[src/rtl/demux_1x4_buf.sv]
// Buffered 1-to-4 demultiplexer with valid/ready on every port.
// Define DEMUX_SKID_EN for 2-entry per-channel FIFOs (registered in_ready).
module demux_1x4_buf #(
    parameter int WIDTH = 32
) (
    input  logic               clk,
    input  logic               rst,
    input  logic [WIDTH-1:0]   in_data,
    input  logic [1:0]         in_sel,
    input  logic               in_valid,
    output logic               in_ready,
    output logic [4*WIDTH-1:0] out_data,
    output logic [3:0]         out_valid,
    input  logic [3:0]         out_ready
);

    // Same encoding as the 4:1 mux: in_sel[1] is the low channel bit.
    logic [1:0] ch;
    logic       push;
    logic [3:0] push_ch;
    logic [3:0] pop_ch;

    logic [3:0][WIDTH-1:0] head_q, head_d;

    assign ch   = {in_sel[0], in_sel[1]};
    assign push = in_valid & in_ready;

    always_comb begin
        push_ch = 4'b0000;
        push_ch[ch] = push;
    end

    assign pop_ch   = out_valid & out_ready;
    assign out_data = head_q;

`ifdef DEMUX_SKID_EN
    logic [3:0][WIDTH-1:0] skid_q, skid_d;
    logic [3:0][1:0]       count_q, count_d;

    // Registered-only ready: no path from out_ready to in_ready.
    assign in_ready = (count_q[ch] != 2'd2);

    always_comb begin
        for (int k = 0; k < 4; k++) begin
            out_valid[k] = (count_q[k] != 2'd0);
        end
    end

    always_comb begin
        head_d  = head_q;
        skid_d  = skid_q;
        count_d = count_q;
        for (int k = 0; k < 4; k++) begin
            case ({push_ch[k], pop_ch[k]})
                2'b10: begin
                    if (count_q[k] == 2'd0) begin
                        head_d[k] = in_data;
                    end else begin
                        skid_d[k] = in_data;
                    end
                    count_d[k] = count_q[k] + 2'd1;
                end
                2'b01: begin
                    head_d[k]  = skid_q[k];
                    count_d[k] = count_q[k] - 2'd1;
                end
                // Push+pop only reaches here at count 1, so the new word becomes head.
                2'b11: begin
                    head_d[k] = in_data;
                end
                default: ;
            endcase
        end
    end

    always_ff @(posedge clk or posedge rst) begin
        if (rst) begin
            head_q  <= '0;
            skid_q  <= '0;
            count_q <= '0;
        end else begin
            head_q  <= head_d;
            skid_q  <= skid_d;
            count_q <= count_d;
        end
    end
`else
    logic [3:0] valid_q, valid_d;

    assign in_ready  = ~valid_q[ch] | out_ready[ch];
    assign out_valid = valid_q;

    always_comb begin
        head_d  = head_q;
        valid_d = valid_q;
        for (int k = 0; k < 4; k++) begin
            if (push_ch[k]) begin
                head_d[k]  = in_data;
                valid_d[k] = 1'b1;
            end else if (pop_ch[k]) begin
                valid_d[k] = 1'b0;
            end
        end
    end

    always_ff @(posedge clk or posedge rst) begin
        if (rst) begin
            head_q  <= '0;
            valid_q <= '0;
        end else begin
            head_q  <= head_d;
            valid_q <= valid_d;
        end
    end
`endif

endmodule

[config.mk]
export PLATFORM = asap7
export DESIGN_NAME = demux_1x4_buf
export DESIGN_NICKNAME = d
export VERILOG_FILES = /design/src/rtl/demux_1x4_buf.sv
export SDC_FILE = /design/constraint.sdc
export NUM_CORES = 1
export LEC_CHECK = 0
export ABC_AREA = 1
export BUFFER_PORTS_ARGS = -buffer_cell BUFx3_ASAP7_75t_R
export CAP_MARGIN = 20
export CORE_MARGIN = 2
export CORE_UTILIZATION = 60
export CORNER = WC
export CTS_CLUSTER_SIZE = 28
export DETAILED_ROUTE_END_ITERATION = 8
export PLACE_DENSITY_LB_ADDON = 0.15
export SYNTH_ARGS = -nofsm -noshare
export SYNTH_HDL_FRONTEND = slang
export SYNTH_SLANG_ARGS = --single-unit
[constraint.sdc]
# times in ps, capacitances in fF
create_clock -name clk -period 1019 [get_ports clk]
set_clock_uncertainty 5 [all_clocks]
set_input_delay 50.95 -clock clk [delete_from_list [all_inputs] [get_ports clk]]
set_output_delay 50.95 -clock clk [all_outputs]
set_load 1 [all_outputs]
; Yosys cells after proc, flatten, opt, wreduce, memory -nomap -nowiden
; Index checks and enable logic that the tools add are counted.
[op_classes]
n_mux = 14
bitwise_logic = 5
n_lt_le_gt_ge = 2
n_reduce_logical = 5
[ops]
columns = op, count
row1 = $mux 1, 11
row2 = $and 4x4->4, 2
row3 = $reduce_bool 2->1, 4
row4 = $bmux 1 s2, 2
row5 = $lt 2x3->1 const B, 1
row6 = $demux 1 s2, 1
row7 = $ge 2x1->1 const B, 1
row8 = $and 1x1->1, 1
row9 = $logic_and 1x1->1, 1
row10 = $not 1->1, 1
row11 = $or 1x1->1, 1
[word_totals]
regBits = 132
inputBits = 41
output_inout_bits = 133

; Longest topological paths before layout
; Gate-level depths: netlist of the first run.
[depth]
ltp_word = 7
ltp_mapped = 10
ltp_nobuf = 7

; Worst setup path before layout of the first run
; No wires, ideal clock.
[synth_path]
kind = register -> register
start = register valid_q[2] (netlist: out_valid[2])
end = register head_q, in the netlist out_data[64]
arrival_time_ps = 348.6
path_stages_with_launch = 9
setup_ps = 36.4
n_path_buf = 2
path_slack_ps = 629.0
required_time_ps = 977.6
path_cell_list = DFFASRHQNx1 > NOR2x1 > OAI21x1 > NAND2x1 > AOI21x1 > BUFx3 > BUFx2 > NAND3x1 > NAND2x1
[synth_via]
elab_chain_len = 6
[synth_rtl]
columns = element, line
row1 = "start, declared", 88  ; logic [3:0] valid_q, valid_d;
row2 = "start signal, assigned", 112  ; valid_q <= valid_d;
row3 = $bmux 1 s2, 90  ; assign in_ready = ~valid_q[ch] | out_ready[ch];
row4 = $mux 1 (implied by the code), 90
row5 = $not 1->1, 90
row6 = $or 1x1->1, 90
row7 = $and 1x1->1, 26  ; assign push = in_valid & in_ready;
row8 = $and 4x4->4 (no line), -
row9 = "end signal, assigned", 108  ; head_q <= '0;
row10 = "end signal, assigned", 111  ; head_q <= head_d;
row11 = "end, declared", 23  ; logic [3:0][WIDTH-1:0] head_q, head_d;
; Every way passes these cells. The select of a mux whose other input is x is not followed.
; A chain may end at the register's enable or synchronous reset.

; Worst setup path in the final report of the first run
[layout_path]
start = register valid_q[0] (netlist: out_valid[0])
end = register head_q, in the netlist out_data[82]
; Same word-level chain as after synthesis.

==> reports/metrics.csv, run 1 <==
metric;value;unit
ratio_of_total_power_to_cell_area;2850;nW/um^2
syn_area_per_cell;0.145;sq um
final_net_count;1144;
postSynthCellCount;779;
timing_hold_violations_final;0;
firstDrtPassIters;4;
die_area;315;sq um
design.core.area;184;sq um
cp_slowest_cell;BUFx5;
grt_pass1_vias;7425;
cts.repair.resized;0;
route.antenna.remaining_nets;0;
grt_use_total;9.94;%
io_pins;174;
post_synth_instance_area;113;sq um
route.vias.total;8031;
post-cts-setup-buffer-count;0;
synthDominantCellAreaShare;44.2;%
synth-seq-cells;132;
synth_top_cells_by_area;DFFASRHQNx1 (44%), NAND3x1 (18%), OAI21x1 (14%);
tritoncts.num_buffers;17;
rsz0062_at_grt;false;
worst_slew_margin_rel;5.02;%
placed_area;131;sq um
yosysUniqueCellTypes;17;
vias_per_cell;6.60;
finish.instance_area;142;sq um
worst-path-max-fanout;54;
std_cell_rows;50;
setup_tns;0;ps
areaGrowthSynthToFinish;25.6;%
n_antenna_cell;0;
ys.warnings.count;1;
criticalPathCategory;register to register;
post_route_cells_drive_above_1_share;27.1;%
clkSinkCount;132;
fmaxAchievable;1.66;GHz
report.final.setup_viol;0;
place.detailed.hpwl;1750;um
initial_utilization;61.4;%
chipHeight;17.7;um
clock_tree.buffer_depth;2;
detail_route.wirelength;2610;um
placedCellCount;1106;
final-max-slew-violation-count;0;
ir_worst_vdd;1.36;mV
clock_tree_from_tritoncts;built;
synth_seq_area_share;44.2;%
endpoint_kind;register;
dpl_worst_slack;425;ps
numPortBuffers;173;
min_cycle_time_layout;603;ps
worst_path_largest_cell_delay;170;ps
synth_top_cell_by_area;DFFASRHQNx1;
postLayoutSetupSlackWorst;416;ps
worst_skew_pair.late_latency;121;ps
clk_pin_slew;21;ps
cp.required;1101;ps
dr.first_iter.drc_count;160;
avgRoutedWirePerCell;2.14;um
stdcell_count;1216;
critical-path-top-cell-by-count;NAND2x1;
maximum_number_of_pins_on_one_net_before_global_route_repair;74;
max_cap_viol_count;0;
cp-start-kind;register;
r2r_start;out_valid[0]$_DFFE_PP0P_;
critical_path.startpoint;out_valid[0]$_DFFE_PP0P_;
die-width;17.7;um
htree_num_levels;4;
gp_congestion;0.548;
max_slew.worst_pin.slew;304;ps
grt_pass1_wl;4050;um
multiInputGateArea;49.8;sq um
overflow;0;
ordered_cell_list_for_the_critical_path;NOR2x1 > OAI21x1 > NAND2x1 > AOI21x1 > BUFx5 > NAND3x1 > NAND2x1;
crit_arrival;684;ps
hold_path.class;primary input to register;
hold_path_startpoint;out_ready[3];
fillCellCount;898;
drcViolationCount;0;
outcome;finished, final reports clean;
buffer_type_at_the_clock_tree_root;BUFx4;
ctsHoldBuffers;77;
register_area;50.0;sq um
min_period_over_period;59.1;%
leakage_power;1200;nW
placed cells by master, fill, tap and decap left out, types with 10 or more instances in the layout:
cell / netlist / final
BUFx3: 14 / 175
INVx1: 142 / 137
NAND2x1: 135 / 135
OAI21x1: 133 / 133
DFFASRHQNx1: 132 / 132
TIEHIx1: 1 / 132
NAND3x1: 128 / 128
BUFx2: 64 / 83
BUFx10: 0 / 19
NOR2x1: 10 / 10
cells in the mapped netlist:
cell type	instances
AND2x2	2
AOI21x1	3
BUFx2	64
BUFx3	14
BUFx4f	5
BUFx5	2
BUFx6f	2
DFFASRHQNx1	132
INVx1	142
INVx2	1
INVx4	1
NAND2x1	135
NAND3x1	128
NOR2x1	10
OAI21x1	133
OAI22x1	4
TIEHIx1	1
metal layers:
| metal | routed length, um | track usage (%) | up-vias | share of wire, % |
|---|---|---|---|---|
| M1 | - | - | 2904 | - |
| M2 | 872 | 20.6 | 4449 | 33 |
| M3 | 1320 | 20.4 | 558 | 51 |
| M4 | 310 | 4.45 | 118 | 12 |
| M5 | 106 | 3.04 | 2 | 4.1 |
| M6 | 0 | 0 | 0 | 0 |
| M7 | 0 | 0 | - | 0 |
worst max-delay path: cells and delay by family (launching register included):
kind / cells / cell delay (ps)
flip-flops: 1 / 108
buffers and inverters: 1 / 170
AND/OR/NAND/NOR: 4 / 120
AO/OA/AOI/OAI: 2 / 144
cell type report:
type                            count  area share (%)
Clock buffer                       27            3.44
Clock inverter                      5           0.297
Inverter                          144            4.58
Multi-Input combinational cell    415            35.0
Sequential cell                   132            35.2
Tap cell                          100            2.05
Tie cell                          132            4.06
Timing Repair Buffer              261            15.4
kinds of logic (layout without fill, tap and decap cells):
family,count (synthesis),in the layout,synth area share (%)
DFF,132,132,44.2
and+or+nand+nor,275,275,29.5
buffers and inverters,231,437,11.8
other,1,132,0.0386
AOI/OAI and AO/OA,140,140,14.5
path summary, 6_finish.rpt:
check	cells after the start	to	slack, ps
max reg2reg	7	out_data[82]$_DFFE_PP0P_	416
max in group asynchronous	5	out_data[31]$_DFFE_PP0P_	763
min reg2reg	3	out_data[81]$_DFFE_PP0P_	91
min	5	out_valid[3]$_DFFE_PP0P_	7
min in group asynchronous	4	out_data[84]$_DFFE_PP0P_	16
max	7	out_data[82]$_DFFE_PP0P_	416
sequential cells by signal, indices dropped and copies added (netlist names):
name,cells
out_data,128
out_valid,4
metrics by stage:
stage	util, %	power [mW]	hold slack (ps)
after global routing	77.1	0.419	1.85
final	77.1	0.405	6.88
after CTS	77.1	0.407	1.10
after global placement	71.2	0.277	60.8
after detailed placement	71.2	0.278	61.1
after floorplan	-	0.231	35.6
where the power goes:
part | leakage [nW] | internal, mW | switching (mW)
clock | 105 | 0.0779 | 0.0473
combinational | 798 | 0.0599 | 0.0809
sequential | 299 | 0.131 | 0.00709
(Power assumes the default switching activity.)
==> inputs of run 2 (changes only) <==
Settings changed: CORE_UTILIZATION 60 to 51.
Clock period 1019 ps to 540 ps, I/O delays scaled along.
==> run 2 against run 1 <==
  * Via count rose by 2.5%
  * Power rose by 91%
  * Sequential share of layout area fell by 1.3 points
  * Clock-buffer cell count fell by 1
  * Register-to-register slack got worse by 350 ps
  * Utilization fell by 8.9 points
  * First-iteration DRC count fell by 38%
==> reports/metrics.csv, run 2 (synthesized netlist as in run 1, its figures left out) <==
metric;value;unit
worst-path-max-fanout;53;
p_switching;0.258;mW
grt_pass1_wl;4280;um
placed_area;132;sq um
place.detailed.hpwl;1770;um
hold_path_startpoint;in_data[23];
p_int;0.514;mW
fmaxAchievable;2.12;GHz
postLayoutSetupSlackWorst;68.2;ps
overflow;0;
avgRoutedWirePerCell;2.11;um
io_pins;174;
worst_skew_pair.late_latency;122;ps
post_route_cells_drive_above_1_share;31.2;%
tritoncts.num_buffers;17;
min_period_over_period;87.4;%
die_area;357;sq um
buffer_type_at_the_clock_tree_root;BUFx4;
r2r_start;out_valid[0]$_DFFE_PP0P_;
hold_path.class;primary input to register;
initial_utilization;52.3;%
sequential_power_share;33.6;%
crit_arrival;553;ps
hold_slack;3.17;ps
number_of_flip_flops_under_the_largest_register_name;128;
chipHeight;18.9;um
design.core.area;217;sq um
leakage_power;1290;nW
gp_congestion;0.552;
outcome;finished, final reports clean;
grt_pass1_vias;7584;
htree_num_levels;4;
route.vias.total;8234;
placedCellCount;1120;
power_total;0.773;mW
final-max-slew-violation-count;0;
power_switching_share;33.3;%
worst_slew_margin_rel;22.6;%
die-width;18.9;um
ratio_of_total_power_to_cell_area;5230;nW/um^2
report.final.setup_viol;0;
power.clock.fraction;31.1;%
dr.first_iter.drc_count;100;
vias_per_cell;6.38;
cp-start-kind;register;
max_slew.worst_pin.slew;248;ps
route.antenna.remaining_nets;0;
max_cap_viol_count;0;
comb_power_share;35.2;%
firstDrtPassIters;6;
clk_pin_slew;22;ps
final_net_count;1212;
criticalPathCategory;register to register;
clock_tree.buffer_depth;2;
std_cell_rows;54;
finish.instance_area;148;sq um
n_antenna_cell;0;
critical_path.startpoint;out_valid[0]$_DFFE_PP0P_;
most-common-layout-cells;BUFx3 (178), BUFx2 (144), INVx1 (137);
layout_commonest_cell;BUFx3;
drcViolationCount;0;
stdcell_count;1291;
grt_use_total;9.25;%
ir_worst_vdd;2.16;mV
cp.required;621;ps
clock_tree_from_tritoncts;built;
timing_hold_violations_final;0;
clkSinkCount;132;
numPortBuffers;173;
setup_tns;0;ps
rsz0062_at_grt;false;
utilization;68.3;%
min_cycle_time_layout;472;ps
detail_route.wirelength;2730;um
dpl_worst_slack;107;ps
maximum_number_of_pins_on_one_net_before_global_route_repair;74;
endpoint_kind;register;
areaGrowthSynthToFinish;30.5;%
run 2: cell count changes in the layout (fill, tap and decap cells not counted), sizes merged:
cell	change
BUF	+67
run 2: worst max-delay path, stage by stage (launching register included):
cell and delay, ps:
DFFASRHQNx1 103, NOR2x1 32, OAI21x1 28, NAND2x1 24
AOI21x1 28, BUFx6f 83, NAND3x1 27, BUFx2 41
NAND2x1 16
run 2: final cells by class:
| type | count | area (sq um) |
|---|---|---|
| fillers | 1130 | 68.7 |
| clock inverters | 5 | 0.408 |
| clock buffers | 26 | 4.96 |
| repair buffers | 329 | 27.1 |
| inverters | 144 | 6.53 |
| tie cells | 132 | 5.77 |
| well taps | 108 | 3.15 |
| flip-flops and latches | 132 | 50.0 |
| multi-input cells | 415 | 49.8 |
run 2: timing repair:
action | in CTS | in global routing
hold buffers | 136 | 4
setup buffers | 0 | 0
hold endpoints to repair | 203 | 7
setup endpoints to repair | 0 | 0
gates resized for setup | 0 | 0
run 2: worst paths after layout:
path | endpoint | slack (ps) | depth (start not counted)
max reg2reg | out_data[57]$_DFFE_PP0P_ | 68 | 8
max in group asynchronous | out_data[82]$_DFFE_PP0P_ | 325 | 6
max | out_data[57]$_DFFE_PP0P_ | 68 | 8
min reg2reg | out_data[88]$_DFFE_PP0P_ | 91 | 3
min in group asynchronous | out_data[26]$_DFFE_PP0P_ | 27 | 5
min | out_data[87]$_DFFE_PP0P_ | 3 | 5
run 2: routing by layer:
| metal | share of wire [%] | wire [um] | up-vias | GRT usage [%] |
|---|---|---|---|---|
| M7 | 0 | 0 | - | 0 |
| M5 | 4.0 | 109 | 0 | 2.61 |
| M6 | 0 | 0 | 0 | 0 |
| M3 | 51 | 1390 | 508 | 19.0 |
| M4 | 9.5 | 260 | 112 | 3.50 |
| M2 | 35 | 969 | 4575 | 20.1 |
| M1 | - | - | 3039 | - |
run 2: power by group through the flow:
stage	sequential [mW]	combinational, mW	clock (mW)
after floorplan	0.262	0.172	0
after global placement	0.263	0.262	0
after detailed placement	0.264	0.263	0
after CTS	0.260	0.275	0.242
after global routing	0.262	0.290	0.249
final	0.260	0.272	0.241
